<file path="src/rtl/exe_stage.sv">
// Execute stage of the ARM32 pipeline: val2 generation, ALU, branch target, NZCV and EXE/MEM register.
// Define FORWARD_EN to let sel_src1/sel_src2 select forwarded operands; otherwise they are ignored.
module exe_stage (
  input  logic        clk,
  input  logic        rst,
  input  logic        freeze,
  input  logic        WB_EN_EXE,
  input  logic        MEM_R_EN_EXE,
  input  logic        MEM_W_EN_EXE,
  input  logic        S_EXE,
  input  logic        B_EXE,
  input  logic [3:0]  exe_cmd_EXE,
  input  logic [31:0] pc_EXE,
  input  logic [31:0] rn_val_EXE,
  input  logic [31:0] rm_val_EXE,
  input  logic        imm_EXE,
  input  logic [11:0] shifter_operand_EXE,
  input  logic [23:0] signed_imm_24_EXE,
  input  logic [3:0]  dest_EXE,
  input  logic [3:0]  status_EXE,
  input  logic [1:0]  sel_src1,
  input  logic [1:0]  sel_src2,
  input  logic [31:0] wb_value,
  output logic        branch_taken,
  output logic [31:0] branch_address,
  output logic [3:0]  status_reg,
  output logic        WB_EN_MEM,
  output logic        MEM_R_EN_MEM,
  output logic        MEM_W_EN_MEM,
  output logic [31:0] alu_res_MEM,
  output logic [31:0] st_val_MEM,
  output logic [3:0]  dest_MEM
);

  logic [31:0] op1;
  logic [31:0] op2r;
  logic [31:0] val2;
  logic [31:0] imm_val;
  logic [4:0]  imm_amt;
  logic [4:0]  sh_amt;
  logic [31:0] add_b;
  logic        add_cin;
  logic        arith;
  logic [32:0] sum;
  logic [31:0] alu_res;
  logic        flag_c;
  logic        flag_v;
  logic        carry_in;
  logic        unused_status;

  assign carry_in      = status_EXE[1];
  assign unused_status = ^{status_EXE[3:2], status_EXE[0]};

`ifdef FORWARD_EN
  always_comb begin
    case (sel_src1)
      2'b01:   op1 = alu_res_MEM;
      2'b10:   op1 = wb_value;
      default: op1 = rn_val_EXE;
    endcase
    case (sel_src2)
      2'b01:   op2r = alu_res_MEM;
      2'b10:   op2r = wb_value;
      default: op2r = rm_val_EXE;
    endcase
  end
`else
  logic unused_fwd;
  assign unused_fwd = ^{sel_src1, sel_src2, wb_value};
  assign op1  = rn_val_EXE;
  assign op2r = rm_val_EXE;
`endif

  // A rotate by 0 makes the left-shift term a 32-bit shift, which yields 0, so no special case is needed.
  assign imm_val = {24'b0, shifter_operand_EXE[7:0]};
  assign imm_amt = {shifter_operand_EXE[11:8], 1'b0};
  assign sh_amt  = shifter_operand_EXE[11:7];

  always_comb begin
    if (imm_EXE) begin
      val2 = (imm_val >> imm_amt) | (imm_val << (6'd32 - {1'b0, imm_amt}));
    end else if (MEM_R_EN_EXE || MEM_W_EN_EXE) begin
      val2 = {20'b0, shifter_operand_EXE};
    end else begin
      case (shifter_operand_EXE[6:5])
        2'b00:   val2 = op2r << sh_amt;
        2'b01:   val2 = op2r >> sh_amt;
        2'b10:   val2 = $signed(op2r) >>> sh_amt;
        default: val2 = (op2r >> sh_amt) | (op2r << (6'd32 - {1'b0, sh_amt}));
      endcase
    end
  end

  // Subtraction is folded into the adder as op1 + ~val2 + cin so C reads as "no borrow".
  always_comb begin
    add_b   = val2;
    add_cin = 1'b0;
    arith   = 1'b0;
    case (exe_cmd_EXE)
      4'b0010: arith = 1'b1;
      4'b0011: begin arith = 1'b1; add_cin = carry_in; end
      4'b0100: begin arith = 1'b1; add_b = ~val2; add_cin = 1'b1; end
      4'b0101: begin arith = 1'b1; add_b = ~val2; add_cin = carry_in; end
      default: ;
    endcase
  end

  assign sum = {1'b0, op1} + {1'b0, add_b} + {32'd0, add_cin};

  always_comb begin
    alu_res = '0;
    case (exe_cmd_EXE)
      4'b0001: alu_res = val2;
      4'b1001: alu_res = ~val2;
      4'b0010, 4'b0011, 4'b0100, 4'b0101: alu_res = sum[31:0];
      4'b0110: alu_res = op1 & val2;
      4'b0111: alu_res = op1 | val2;
      4'b1000: alu_res = op1 ^ val2;
      default: alu_res = '0;
    endcase
  end

  assign flag_c = arith & sum[32];
  assign flag_v = arith & (op1[31] == add_b[31]) & (sum[31] != op1[31]);

  assign branch_taken   = B_EXE;
  assign branch_address = pc_EXE + {{6{signed_imm_24_EXE[23]}}, signed_imm_24_EXE, 2'b00};

  always_ff @(posedge clk) begin
    if (rst) begin
      status_reg <= 4'b0;
    end else if (S_EXE && !freeze) begin
      status_reg <= {alu_res[31], (alu_res == 32'd0), flag_c, flag_v};
    end
  end

  always_ff @(posedge clk) begin
    if (rst) begin
      WB_EN_MEM    <= 1'b0;
      MEM_R_EN_MEM <= 1'b0;
      MEM_W_EN_MEM <= 1'b0;
      alu_res_MEM  <= 32'd0;
      st_val_MEM   <= 32'd0;
      dest_MEM     <= 4'd0;
    end else if (!freeze) begin
      WB_EN_MEM    <= WB_EN_EXE;
      MEM_R_EN_MEM <= MEM_R_EN_EXE;
      MEM_W_EN_MEM <= MEM_W_EN_EXE;
      alu_res_MEM  <= alu_res;
      st_val_MEM   <= op2r;
      dest_MEM     <= dest_EXE;
    end
  end

endmodule

</file>
<file path="config.mk">
export PLATFORM = ihp-sg13g2
export DESIGN_NAME = exe_stage
export DESIGN_NICKNAME = d
export VERILOG_FILES = /design/src/rtl/exe_stage.sv
export SDC_FILE = /design/constraint.sdc
export NUM_CORES = 1
export LEC_CHECK = 0
export ABC_AREA = 0
export BUFFER_PORTS_ARGS = -buffer_cell sg13g2_buf_2
export CAP_MARGIN = 20
export CORE_ASPECT_RATIO = 0.75
export CORE_MARGIN = 20
export CORE_UTILIZATION = 56
export CTS_CLUSTER_DIAMETER = 200
export DETAILED_ROUTE_END_ITERATION = 8
export PLACE_DENSITY_LB_ADDON = 0.1
export SKIP_CTS_REPAIR_TIMING = 1
export SLEW_MARGIN = 15
export SYNTH_ARGS = -nofsm -noshare
export SYNTH_HDL_FRONTEND = slang
export SYNTH_SLANG_ARGS = --single-unit
</file>
<file path="constraint.sdc">
create_clock -name clk -period 3.7 [get_ports clk]
set_input_delay 0 -clock clk [delete_from_list [all_inputs] [get_ports clk]]
set_output_delay 0 -clock clk [all_outputs]
set_load 0.1 [all_outputs]
</file>
Yosys cells after proc, flatten, opt, wreduce, memory -nomap -nowiden
Index checks and enable logic that the tools add are counted.
{"block": "op_classes", "add_sub_neg": 5, "n_eq_ne": 13, "shifts": 6, "mux": 7, "bitwise_logic": 9, "n_reduce_logical": 8}
{"operator": "32-bit case mux with 6 select lines", "n": 1}
{"operator": "32-bit two-way mux", "n": 3}
{"operator": "32-bit bitwise OR", "n": 3}
{"operator": "32-bit case mux with 3 select lines", "n": 1}
{"operator": "32-bit by 32-bit adder with 33-bit output", "n": 1}
{"operator": "33-bit by 1-bit adder with 33-bit output", "n": 1}
{"operator": "32-bit adder", "n": 1}
{"operator": "32-bit AND", "n": 1}
{"operator": "32-bit logical NOT", "n": 1}
{"operator": "32-bit inverter", "n": 1}
{"operator": "32-bit by 5-bit << shifter with 32-bit output", "n": 1}
{"operator": "32-bit by 6-bit << shifter with 32-bit output", "n": 1}
{"operator": "8-bit by 6-bit << shifter with 32-bit output", "n": 1}
{"operator": "32-bit by 5-bit >> shifter with 32-bit output", "n": 1}
{"operator": "8-bit by 5-bit >> shifter with 32-bit output", "n": 1}
{"operator": "32-bit by 5-bit >>> shifter with 32-bit output", "n": 1}
{"operator": "32-bit XOR", "n": 1}
{"operator": "4-bit by 3-bit == test with 1-bit output (second input constant)", "n": 4}
{"operator": "6-bit by 5-bit subtractor with 6-bit output (first input constant)", "n": 2}
{"operator": "4-bit by 2-bit == test with 1-bit output (second input constant)", "n": 2}
{"operator": "4-bit == test (second input constant)", "n": 2}
{"operator": "4-bit by 1-bit == test with 1-bit output (second input constant)", "n": 1}
{"operator": "2-bit OR reduction", "n": 2}
{"operator": "4-bit OR reduction", "n": 1}
{"operator": "11 further kinds", "n": 13}
{"block": "totals", "register_bits": 75, "inputBits": 189, "wordCells": 55}

Longest topological paths before layout
Gate-level depths: netlist (run 1).
{"block": "depth", "word_depth": 12, "ltp_mapped": 33, "depth_no_buf": 23}

Least setup slack after synthesis (run 1)
Ideal clock, no wire load.
{"block": "synth_timing", "path_type": "input to register", "startpoint": "input shifter_operand_EXE[7]", "endpoint": "register status_reg[2]", "setup_time_ns": 0.117, "t_arrival_ns": 3.539, "t_required_ns": 3.583, "setup_slack_ns": 0.044, "cell_stages": 31, "path_cell_list": "buf_16 > buf_8 > mux2_1 > buf_2 > mux4_1 > a221oi_1 > nand4_1 > or4_1 > nand4_1 > buf_2 > o21ai_1 > a221oi_1 > nor2_2 > a22oi_1 > buf_4 > a221oi_1 > buf_4 > o21ai_1 > buf_8 > nand3_1 > a221oi_1 > buf_2 > nand3_1 > a21o_1 > o21ai_1 > a21oi_1 > xnor2_1 > o21ai_1 > or4_1 > nor4_2 > a21o_1"}
{"block": "synth_between", "elab_chain_len": 12}
{"item": "start: declaration", "line_no": "17", "rtl": "input logic [11:0] shifter_operand_EXE,"}
{"item": "6-bit by 5-bit subtractor with 6-bit output", "line_no": "89", "rtl": "default: val2 = (op2r >> sh_amt) | (op2r << (6'd32 - {1'b0, sh_amt}));"}
{"item": "32-bit by 6-bit << shifter with 32-bit output", "line_no": "89"}
{"item": "32-bit bitwise OR", "line_no": "89"}
{"item": "32-bit case mux with 3 select lines", "line_no": "85", "rtl": "case (shifter_operand_EXE[6:5])"}
{"item": "32-bit two-way mux", "line_no": "82", "rtl": "end else if (MEM_R_EN_EXE || MEM_W_EN_EXE) begin"}
{"item": "32-bit two-way mux *", "line_no": "80", "rtl": "if (imm_EXE) begin"}
{"item": "32-bit inverter", "line_no": "102, 103, 114"}
{"item": "32-bit two-way mux"}
{"item": "32-bit by 32-bit adder with 33-bit output", "line_no": "108", "rtl": "assign sum = {1'b0, op1} + {1'b0, add_b} + {32'd0, add_cin};"}
{"item": "33-bit by 1-bit adder with 33-bit output", "line_no": "108"}
{"item": "32-bit case mux with 6 select lines *", "line_no": "112", "rtl": "case (exe_cmd_EXE)"}
{"item": "32-bit logical NOT *", "line_no": "133", "rtl": "status_reg <= {alu_res[31], (alu_res == 32'd0), flag_c, flag_v};"}
{"item": "end signal: assignment", "line_no": "133"}
{"item": "end: declaration", "line_no": "26", "rtl": "output logic [3:0] status_reg,"}
Mark *: on every way between the ends. The rest lies on a longest branch, timed or not.
A chain may end at the register's enable or synchronous reset.

Worst setup path in the final report (run 1)
Ends and elaborated chain as after synthesis.

==> results of run 1 <==
power by group:
group,internal (W),switching [W]
registers,0.00116,0.0000178
clock network,0.000650,0.000288
logic,0.00101,0.00161
total,0.00282,0.00192
per-stage QoR:
stage          util [%]  worst slack, ns
6_report           74.6           -0.260
5_1_grt            74.6           -0.371
4_1_cts            72.4           -0.298
3_5_place_dp       71.0           -0.609
3_3_place_gp       71.0           -0.454
2_1_floorplan         -           0.0442
cells in the mapped netlist (27+ instances only):
| cell | number |
|---|---|
| a21o_1 | 50 |
| and2_1 | 63 |
| mux2_1 | 172 |
| xnor2_1 | 123 |
| a221oi_1 | 79 |
| nor3_1 | 68 |
| buf_8 | 27 |
| nand2_1 | 253 |
| nor4_1 | 29 |
| mux4_1 | 75 |
| dfrbpq_1 | 75 |
| nor2b_1 | 48 |
| o21ai_1 | 224 |
| nand4_1 | 38 |
| buf_1 | 232 |
| or2_1 | 56 |
| inv_1 | 57 |
| a21oi_1 | 188 |
| nor2_1 | 194 |
| nand2b_1 | 94 |
| nand3_1 | 120 |
| a22oi_1 | 67 |
| buf_2 | 82 |
how the worst min path moves through the flow:
stage	start	endpoint	slack [ns]	cells after the start
floorplan	WB_EN_EXE	WB_EN_MEM$_SDFFE_PP0N_	0.11	2
global placement	pc_EXE[0]	branch_address[0]	0.0004	0
detailed placement	pc_EXE[0]	branch_address[0]	0.0004	0
CTS	rst	alu_res_MEM[6]$_SDFFE_PP0N_	-0.16	2
global route	pc_EXE[0]	branch_address[0]	0.001	0
finish	S_EXE	status_reg[3]$_SDFFE_PP0P_	-0.009	3
cell type report:
type,instances,area (µm²)
flip-flops and latches,75,3670
clock inverters,5,27.2
tie cells,75,544
repair buffers,1284,11600
inverters,60,336
clock buffers,17,749
fillers,2661,13900
multi-input cells,2064,24000
worst max-delay path: cells and delay by family:
kind / cells / cell delay, ns
AND/OR/NAND/NOR: 9 / 1.21
multiplexers: 5 / 0.93
buffers and inverters: 8 / 0.93
AO/OA/AOI/OAI: 9 / 1.07
kinds of logic (layout without fill, tap and decap cells):
| group | Yosys count | after routing |
|---|---|---|
| AOI/OAI and AO/OA | 611 | 611 |
| xor gates and xnor gates | 145 | 145 |
| other | 1 | 75 |
| DFF | 75 | 75 |
| buffers and inverters | 434 | 1366 |
| and+or+nand+nor | 1060 | 1060 |
| muxes | 248 | 248 |
per-layer routing:
layer   vias up  track usage [%]  share of wire [%]
Metal5        -             2.26                4.6
Metal4      286             1.14                8.8
Metal3     1822             33.6                 48
Metal2    10900             37.9                 39
Metal1    11100                -                  -
==> impl_metrics.env, run 1 <==
export IMPL_r2r_end="dest_MEM[0]$_SDFFE_PP0N_"
export IMPL_via_per_inst=6.74
export IMPL_syn2layout_area_growth_pct=29.6
export IMPL_skew_ns=0
export IMPL_drt_iter0_drc=2289
export IMPL_synth_compound_area_share_pct=19.9
export IMPL_dieArea_um2=77200
export IMPL_period_share_pct=107
export IMPL_synthMuxAreaShare_pct=19.0
export IMPL_cpMostUsedCell="mux2_1"
export IMPL_hp_class="input pin to flop"
export IMPL_io_buffer_count=251
export IMPL_antenna_found_initial=0
export IMPL_drt_total_wl_um=116000
export IMPL_metal3_length_um=55400
export IMPL_syn_cell_area_um2=31600
export IMPL_clock_sinks=75
export IMPL_postRouteAntennaNets=0
export IMPL_vdd_drop_max_v=0.00835
export IMPL_postPlaceCellArea_um2=38900
export IMPL_synth_comb_area_leader="simple AND/OR/NAND/NOR gates"
export IMPL_initial_core_util_pct=57.6
export IMPL_cts_tree="built"
export IMPL_critPathLaunch="shifter_operand_EXE[7]"
export IMPL_gp_congestion=0.738
export IMPL_final_setup_tns_ns=-1.16
export IMPL_synth_area_leaders="dfrbpq_1 (12%), mux2_1 (9.9%), mux4_1 (9.1%), o21ai_1 (6.4%), nand2_1 (5.8%)"
export IMPL_hold_ws_ns=-0.00941
export IMPL_p_leak_nw=1150
export IMPL_rows=53
export IMPL_grt_pass1_wl_um=168000
export IMPL_vias=24100
export IMPL_report_final_slew_viol_count=0
export IMPL_ys_flop_type="dfrbpq_1"
export IMPL_antenna_cells=0
export IMPL_hold_violations=1
export IMPL_arrival_ns=4.14
export IMPL_synth_seq_cells=75
export IMPL_period_minus_slack_ns=3.96
export IMPL_dr_pass1_iters=5
export IMPL_r2r_slack_ns=2.89
export IMPL_grt_usage_pct=18.7
export IMPL_outcome="finished, violations left"
export IMPL_final_cell_mix="buf_1 (777), buf_2 (397), nand2_1 (249)"
export IMPL_max_cap_violations=0
export IMPL_die_w_um=314
export IMPL_coreArea_um2=54800
export IMPL_cts_buffers=17
export IMPL_finalNonFillerCells=3580
export IMPL_metal2_length_um=44800
export IMPL_grt_overflow_total=0
export IMPL_relSlewSlack_pct=79.9
export IMPL_cp_end_kind="flop"
export IMPL_yosys_area_top_type_share_pct=11.6
export IMPL_synth_area_per_cell_um2=12.3
export IMPL_crit_slowest_cell="mux4_1"
export IMPL_largestRegisters="alu_res_MEM: 32 flops, st_val_MEM: 32 flops"
export IMPL_htreeDepth=4
export IMPL_r2r_start="dest_MEM[0]$_SDFFE_PP0N_"
export IMPL_wl_per_cell_um=32.3
export IMPL_synth_cells=2574
export IMPL_pin_count=297
export IMPL_cp_slowest_stage_delay_ns=0.29
export IMPL_rsz0062_at_grt="true"
export IMPL_cp_required_ns=3.88
export IMPL_crit_path_max_fanout=8
export IMPL_nWellTaps=0
export IMPL_wl_metal4_um=10200
export IMPL_power_w=0.00474
export IMPL_grt_pass1_vias=23100
export IMPL_dp_hpwl_um=97800
export IMPL_drv_fanout=1
export IMPL_finalSetupViolCount=8
export IMPL_grt_start_max_net_pins=17
export IMPL_ys_seq_area_share_pct=11.6
export IMPL_final_common_cell="buf_1"
export IMPL_pwr_density_cell_nw_per_um2=116
export IMPL_clockBufferDepth=2
export IMPL_stdcell_area_um2=40900
export IMPL_ys_types=41
export IMPL_failed_checks="negative hold slack, max-fanout violations, negative setup slack"
export IMPL_synth_xor_area_share_pct=6.67
export IMPL_reg2regPathDepth=3
export IMPL_worst_slew_pin_transition_ns=0.505
export IMPL_crit_type="input pin to flop"
export IMPL_final_nets=3766
export IMPL_root_buffer="buf_8"
export IMPL_insertion_delay_ns=0.29
export IMPL_startpoint_type="input pin"
export IMPL_synthSimpleGateAreaFrac_pct=29.7
export IMPL_ys_warn_count=1
export IMPL_drive_gt1_share_pct=16.3
export IMPL_clk_pin_slew_ns=0.03
export IMPL_dp_cells=3490
export IMPL_clock_fmax_ghz=0.253
export IMPL_setup_slack_ns=-0.260
export IMPL_yosysTopAreaCell="dfrbpq_1"
export IMPL_drc_errors=0
export IMPL_cp_endpoint="status_reg[2]$_SDFFE_PP0P_"
export IMPL_die_h_um=246
Note: power is estimated with default switching activity, not from simulation.
==> inputs of run 2 (changes only) <==
--- a/config.mk
+++ b/config.mk
@@ -12,9 +12,11 @@
 export CORE_MARGIN = 20
 export CORE_UTILIZATION = 56
 export CTS_CLUSTER_DIAMETER = 200
+export CTS_CLUSTER_SIZE = 7
 export DETAILED_ROUTE_END_ITERATION = 8
 export PLACE_DENSITY_LB_ADDON = 0.1
 export SKIP_CTS_REPAIR_TIMING = 1
+export SKIP_LAST_GASP = 1
 export SLEW_MARGIN = 15
 export SYNTH_ARGS = -nofsm -noshare
 export SYNTH_HDL_FRONTEND = slang
==> run 2 against run 1 <==
  * The run still ends with negative hold slack, max-fanout violations, negative setup slack unresolved
  * Setup slack improved by 0.012 ns
  * Core utilization about the same
  * Count of clock-buffer cells in the layout unchanged
  * Routed wire length about the same
  * Register-to-register slack about the same
  * Critical path type unchanged
  * Critical endpoint unchanged
==> impl_metrics.env, run 2 (synthesized netlist as in run 1, its figures left out) <==
export IMPL_stdcell_area_um2=40900
export IMPL_crit_type="input pin to flop"
export IMPL_r2r_start="dest_MEM[0]$_SDFFE_PP0N_"
export IMPL_antenna_cells=0
export IMPL_die_w_um=314
export IMPL_via_per_inst=6.73
export IMPL_clock_sinks=75
export IMPL_pin_count=297
export IMPL_period_minus_slack_ns=3.95
export IMPL_skew_ns=0
export IMPL_cp_required_ns=3.88
export IMPL_syn2layout_area_growth_pct=29.6
export IMPL_place_ws_ns=-0.609
export IMPL_postPlaceCellArea_um2=38900
export IMPL_startpoint_type="input pin"
export IMPL_rsz0062_at_grt="true"
export IMPL_cp_end_kind="flop"
export IMPL_p_leak_nw=1150
export IMPL_setup_slack_ns=-0.247
export IMPL_holdPathEnd="status_reg[3]$_SDFFE_PP0P_"
export IMPL_clk_pin_slew_ns=0.03
export IMPL_root_buffer="buf_8"
export IMPL_coreArea_um2=54800
export IMPL_r2r_end="dest_MEM[0]$_SDFFE_PP0N_"
export IMPL_io_buffer_count=251
export IMPL_dp_hpwl_um=97800
export IMPL_power_frac_clock_pct=19.8
export IMPL_report_final_slew_viol_count=0
export IMPL_hp_class="input pin to flop"
export IMPL_grt_pass1_wl_um=168000
export IMPL_grt_pass1_vias=23100
export IMPL_period_share_pct=107
export IMPL_clock_fmax_ghz=0.253
export IMPL_relSlewSlack_pct=79.6
export IMPL_final_core_util_pct=74.6
export IMPL_cts_tree="built"
export IMPL_final_nets=3766
export IMPL_grt_usage_pct=18.7
export IMPL_clockBufferDepth=2
export IMPL_dieArea_um2=77200
export IMPL_arrival_ns=4.13
export IMPL_final_common_cell="buf_1"
export IMPL_finalSetupViolCount=8
export IMPL_max_cap_violations=0
export IMPL_htreeDepth=4
export IMPL_nWellTaps=0
export IMPL_cp_slowest_stage_delay_ns=0.29
export IMPL_dr_pass1_iters=5
export IMPL_insertion_delay_ns=0.29
export IMPL_postRouteAntennaNets=0
export IMPL_vdd_drop_max_v=0.00836
export IMPL_drv_fanout=1
export IMPL_drive_gt1_share_pct=16.3
export IMPL_cts_buffers=17
export IMPL_r2r_slack_ns=2.89
export IMPL_p_comb_share_pct=55.3
export IMPL_drt_total_wl_um=116000
export IMPL_drt_iter0_drc=2304
export IMPL_final_cell_mix="buf_1 (778), buf_2 (396), nand2_1 (249)"
export IMPL_drc_errors=0
export IMPL_antenna_found_initial=0
export IMPL_worst_slew_pin_transition_ns=0.512
export IMPL_switching_power_w=0.00192
export IMPL_grt_overflow_total=0
export IMPL_cpMostUsedCell="mux2_1"
export IMPL_p_int_w=0.00282
export IMPL_switching_share_pct=40.5
export IMPL_rows=53
export IMPL_power_w=0.00474
export IMPL_reg2regPathDepth=3
export IMPL_largestRegisters="alu_res_MEM: 32 flops, st_val_MEM: 32 flops"
export IMPL_grt_start_max_net_pins=17
export IMPL_failed_checks="negative hold slack, max-fanout violations, negative setup slack"
export IMPL_crit_path_max_fanout=8
export IMPL_initial_core_util_pct=57.6
export IMPL_hold_ws_ns=-0.00966
export IMPL_hold_path_depth=3
export IMPL_seq_power_share_pct=24.9
export IMPL_hp_start="S_EXE"
export IMPL_pwr_density_cell_nw_per_um2=116
export IMPL_hold_violations=1
export IMPL_die_h_um=246
export IMPL_vias=24100
export IMPL_outcome="finished, violations left"
export IMPL_gp_congestion=0.738
export IMPL_wl_per_cell_um=32.3
export IMPL_crit_slowest_cell="mux4_1"
[run 2: cell type report]
type,instances,area [µm²]
Multi-Input combinational cell,2064,24000
Fill cell,2661,13900
Timing Repair Buffer,1284,11600
Sequential cell,75,3670
Clock buffer,17,749
Tie cell,75,544
Inverter,60,336
Clock inverter,5,27.2
[run 2: power by group through the flow]
stage                     logic, W  registers (W)  clock network (W)
final                      0.00262        0.00118           0.000940
after floorplan            0.00146        0.00136                  0
after global routing       0.00273        0.00118           0.000975
after global placement     0.00239        0.00118                  0
after CTS                  0.00245        0.00118           0.000947
after detailed placement   0.00244        0.00119                  0
[run 2: worst max-delay path by stage]
stage / endpoint / depth (start not counted) / start / slack, ns
final: status_reg[2]$_SDFFE_PP0P_ / 31 / shifter_operand_EXE[7] / -0.25
after global routing: status_reg[2]$_SDFFE_PP0P_ / 30 / shifter_operand_EXE[8] / -0.37
after CTS: alu_res_MEM[31]$_SDFFE_PP0N_ / 32 / shifter_operand_EXE[7] / -0.30
after detailed placement: alu_res_MEM[31]$_SDFFE_PP0N_ / 32 / shifter_operand_EXE[7] / -0.61
after global placement: status_reg[2]$_SDFFE_PP0P_ / 30 / shifter_operand_EXE[7] / -0.45
after floorplan: status_reg[2]$_SDFFE_PP0P_ / 31 / shifter_operand_EXE[7] / 0.04
[run 2: stage by stage]
stage / setup TNS, ns / hold WS [ns] / std cells
floorplan: 0 / 0.115 / 2648
global placement: -3.20 / 0.000398 / 3489
detailed placement: -5.09 / 0.000398 / 3490
CTS: -1.62 / -0.157 / 3512
global route: -2.27 / 0.00106 / 3580
finish: -1.09 / -0.00966 / 3580
[run 2: critical path, delay by kind of cell]
family | cells | cell delay (ns)
buffers and inverters | 8 | 0.93
multiplexers | 5 | 0.93
AO/OA/AOI/OAI | 9 | 1.07
AND/OR/NAND/NOR | 9 | 1.21
[run 2: layer usage]
metal	vias to the layer above	wire length, µm	global-route usage [%]
Metal1	11100	-	-
Metal2	10900	44900	37.9
Metal3	1810	55400	33.6
Metal4	282	10100	1.14
Metal5	-	5270	2.26
==> inputs of run 3 (changes only) <==
--- a/config.mk
+++ b/config.mk
@@ -5,16 +5,18 @@
 export SDC_FILE = /design/constraint.sdc
 export NUM_CORES = 1
 export LEC_CHECK = 0
-export ABC_AREA = 0
+export ABC_AREA = 1
 export BUFFER_PORTS_ARGS = -buffer_cell sg13g2_buf_2
 export CAP_MARGIN = 20
 export CORE_ASPECT_RATIO = 0.75
 export CORE_MARGIN = 20
-export CORE_UTILIZATION = 56
+export CORE_UTILIZATION = 55
+export CTS_BUF_LIST = sg13g2_buf_4
 export CTS_CLUSTER_DIAMETER = 200
 export CTS_CLUSTER_SIZE = 7
 export DETAILED_ROUTE_END_ITERATION = 8
 export PLACE_DENSITY_LB_ADDON = 0.1
+export SETUP_SLACK_MARGIN = 0.02
 export SKIP_CTS_REPAIR_TIMING = 1
 export SKIP_LAST_GASP = 1
 export SLEW_MARGIN = 15
==> run 3 against run 2 <==
  * Critical path depth grew 19
  * Clock skew unchanged
  * Count of clock-buffer cells in the layout unchanged
  * Clock power shrank 59%
  * Critical endpoint is now branch_address[10]
  * The flow still finishes with violations (negative hold slack, max-fanout violations, negative setup slack)
  * Hold slack lost 0.12 ns
  * Core utilization increased by 0.37 points
  * Largest power group unchanged
  * Combinational power decreased by 20%
  * Largest cell class unchanged
  * Maximum frequency increased by 6.4%
==> impl_metrics.env, run 3 <==
export IMPL_outcome="finished, violations left"
export IMPL_failed_checks="negative hold slack, max-fanout violations, negative setup slack"
export IMPL_synth_seq_cells=75
export IMPL_relSlewSlack_pct=79.7
export IMPL_synth_most_common_cell="nand2_1"
export IMPL_synth_area_per_cell_um2=10.0
export IMPL_htreeDepth=4
export IMPL_grt_usage_pct=17.0
export IMPL_drc_errors=0
export IMPL_power_frac_clock_pct=10.5
export IMPL_holdPathEnd="status_reg[2]$_SDFFE_PP0P_"
export IMPL_antenna_found_initial=0
export IMPL_syn2layout_area_growth_pct=31.8
export IMPL_largestRegisters="alu_res_MEM: 32 flops, st_val_MEM: 32 flops"
export IMPL_cp_required_ns=3.70
export IMPL_initial_core_util_pct=56.9
export IMPL_antenna_cells=0
export IMPL_ys_flop_type="dfrbpq_1"
export IMPL_reg2regPathDepth=3
export IMPL_finalSetupViolCount=1
export IMPL_r2r_start="dest_MEM[1]$_SDFFE_PP0N_"
export IMPL_hp_class="input pin to flop"
export IMPL_final_cell_mix="buf_1 (649), nand2_1 (499), o21ai_1 (322)"
export IMPL_switching_share_pct=44.7
export IMPL_vdd_drop_max_v=0.00420
export IMPL_arrival_ns=3.71
export IMPL_drive_gt1_share_pct=15.6
export IMPL_rows=47
export IMPL_r2r_end="dest_MEM[1]$_SDFFE_PP0N_"
export IMPL_final_nets=3588
export IMPL_power_w=0.00365
export IMPL_yosysTopAreaCell="nand2_1"
export IMPL_synth_xor_area_share_pct=4.41
export IMPL_yosys_area_top_type_share_pct=15.6
export IMPL_cp_end_kind="output port"
export IMPL_ys_seq_area_share_pct=14.9
export IMPL_drv_fanout=1
export IMPL_crit_family="buffers and inverters"
export IMPL_dr_pass1_iters=7
export IMPL_worst_slew_pin_transition_ns=0.509
export IMPL_hold_violations=3
export IMPL_hold_path_depth=2
export IMPL_period_share_pct=100
export IMPL_coreArea_um2=43400
export IMPL_p_leak_nw=856
export IMPL_report_final_slew_viol_count=0
export IMPL_period_minus_slack_ns=3.71
export IMPL_via_per_inst=6.05
export IMPL_cts_tree="built"
export IMPL_nWellTaps=0
export IMPL_rsz0062_at_grt="true"
export IMPL_die_h_um=224
export IMPL_pin_count=297
export IMPL_cts_buffers=17
export IMPL_r2r_slack_ns=2.91
export IMPL_place_ws_ns=-0.264
export IMPL_crit_path_max_fanout=3
export IMPL_clk_pin_slew_ns=0.05
export IMPL_wl_per_cell_um=25.9
export IMPL_hp_start="rst"
export IMPL_synth_comb_area_leader="simple AND/OR/NAND/NOR gates"
export IMPL_path_buf_inv=38
export IMPL_synthSimpleGateAreaFrac_pct=41.1
export IMPL_clock_fmax_ghz=0.270
export IMPL_synthMuxAreaShare_pct=0.661
export IMPL_drt_iter0_drc=1587
export IMPL_root_buffer="buf_4"
export IMPL_crit_slowest_cell="buf_2"
export IMPL_postRouteAntennaNets=0
export IMPL_grt_pass1_wl_um=127000
export IMPL_dieArea_um2=63600
export IMPL_ys_warn_count=1
export IMPL_setup_slack_ns=-0.00892
export IMPL_hold_ws_ns=-0.129
export IMPL_ys_top_cells_by_count="nand2_1 (531), o21ai_1 (322), nor2_1 (247)"
export IMPL_skew_ns=0
export IMPL_synth_area_leaders="nand2_1 (16%), dfrbpq_1 (15%), o21ai_1 (12%), a21oi_1 (8.7%), nor2_1 (7.3%)"
export IMPL_cpMostUsedCell="buf_1"
export IMPL_dp_hpwl_um=73800
export IMPL_clockBufferDepth=2
export IMPL_syn_cell_area_um2=24700
export IMPL_switching_power_w=0.00163
export IMPL_synth_cells=2470
export IMPL_grt_overflow_total=0
export IMPL_insertion_delay_ns=0.29
export IMPL_io_buffer_count=251
export IMPL_pwr_density_cell_nw_per_um2=112
export IMPL_startpoint_type="input pin"
export IMPL_final_common_cell="buf_1"
export IMPL_die_w_um=285
export IMPL_max_cap_violations=0
export IMPL_p_comb_share_pct=57.2
export IMPL_p_int_w=0.00202
export IMPL_vias=20600
export IMPL_synth_compound_area_share_pct=25.2
export IMPL_seq_power_share_pct=32.3
export IMPL_cp_slowest_stage_delay_ns=0.21
export IMPL_grt_start_max_net_pins=17
export IMPL_ys_types=38
export IMPL_gp_congestion=0.773
export IMPL_clock_sinks=75
export IMPL_crit_type="input pin to output port"
export IMPL_drt_total_wl_um=88300
export IMPL_grt_pass1_vias=19100
## run 3: changes by cell type in the layout (fill, tap and decap cells not counted), sizes merged, moves of 64 or more
cell,before,now
buf,1290,976
inv,65,261
mux2,173,9
mux4,75,0
nand2,255,622
o21ai,224,322
xnor2,123,59
## run 3: through the flow
stage	util, %	TNS (ns)	hold slack, ns	area, µm²	cells
final	75.0	-0.00892	-0.129	32500	3402
after global routing	75.0	-1.87	-0.160	32500	3402
after CTS	71.0	-0.125	-0.149	30800	3282
after detailed placement	70.4	-1.56	0.000398	30600	3260
after global placement	70.4	-0.636	0.000398	30600	3260
after floorplan	-	0	0.0499	25200	2544
## run 3: worst reg2reg max path: cells and delay by family (launching register included)
kind | cells | stage delay (ns)
buffers and inverters | 2 | 0.41
DFF | 1 | 0.19
AOI/OAI and AO/OA | 1 | 0.07
## run 3: cells by family after synthesis
family	after synthesis
flops	75
compound gates	652
simple gates	1241
buf+inv	417
other cells	1
xor+xnor	75
mux	9
## run 3: power by group through the flow
stage               Combinational (W)  Clock [W]  Sequential [W]
floorplan                     0.00109          0         0.00139
global placement              0.00187          0         0.00119
detailed placement            0.00191          0         0.00119
CTS                           0.00192   0.000393         0.00118
global route                  0.00221   0.000420         0.00118
finish                        0.00209   0.000384         0.00118
## run 3: worst max-delay path by stage
stage                            from                         end  slack, ns  cells after the start
2_1_floorplan               pc_EXE[2]          branch_address[31]       0.10                     39
3_3_place_gp   shifter_operand_EXE[7]  status_reg[2]$_SDFFE_PP0P_      -0.24                     43
3_5_place_dp   shifter_operand_EXE[7]  status_reg[2]$_SDFFE_PP0P_      -0.26                     43
4_1_cts                     pc_EXE[2]          branch_address[31]      -0.08                     41
5_1_grt          signed_imm_24_EXE[1]          branch_address[10]      -0.35                     50
6_report         signed_imm_24_EXE[1]          branch_address[10]     -0.009                     50
## run 3: layout make-up
class                      count  area, µm²
clock buffer                  17        247
clock inverter                 5       27.2
fill                        2281      10900
inverter                     256       1500
multi-input combinational   1977      17900
sequential                    75       3670
tie                           75        544
timing repair buffer         997       8640
## run 3: per-layer routing
metal,GRT usage (%),up-vias,routed length [µm]
Metal5,2.11,-,3820
Metal4,0.860,230,7350
Metal3,30.8,1424,42100
Metal2,34.2,9017,35000
Metal1,-,9906,-
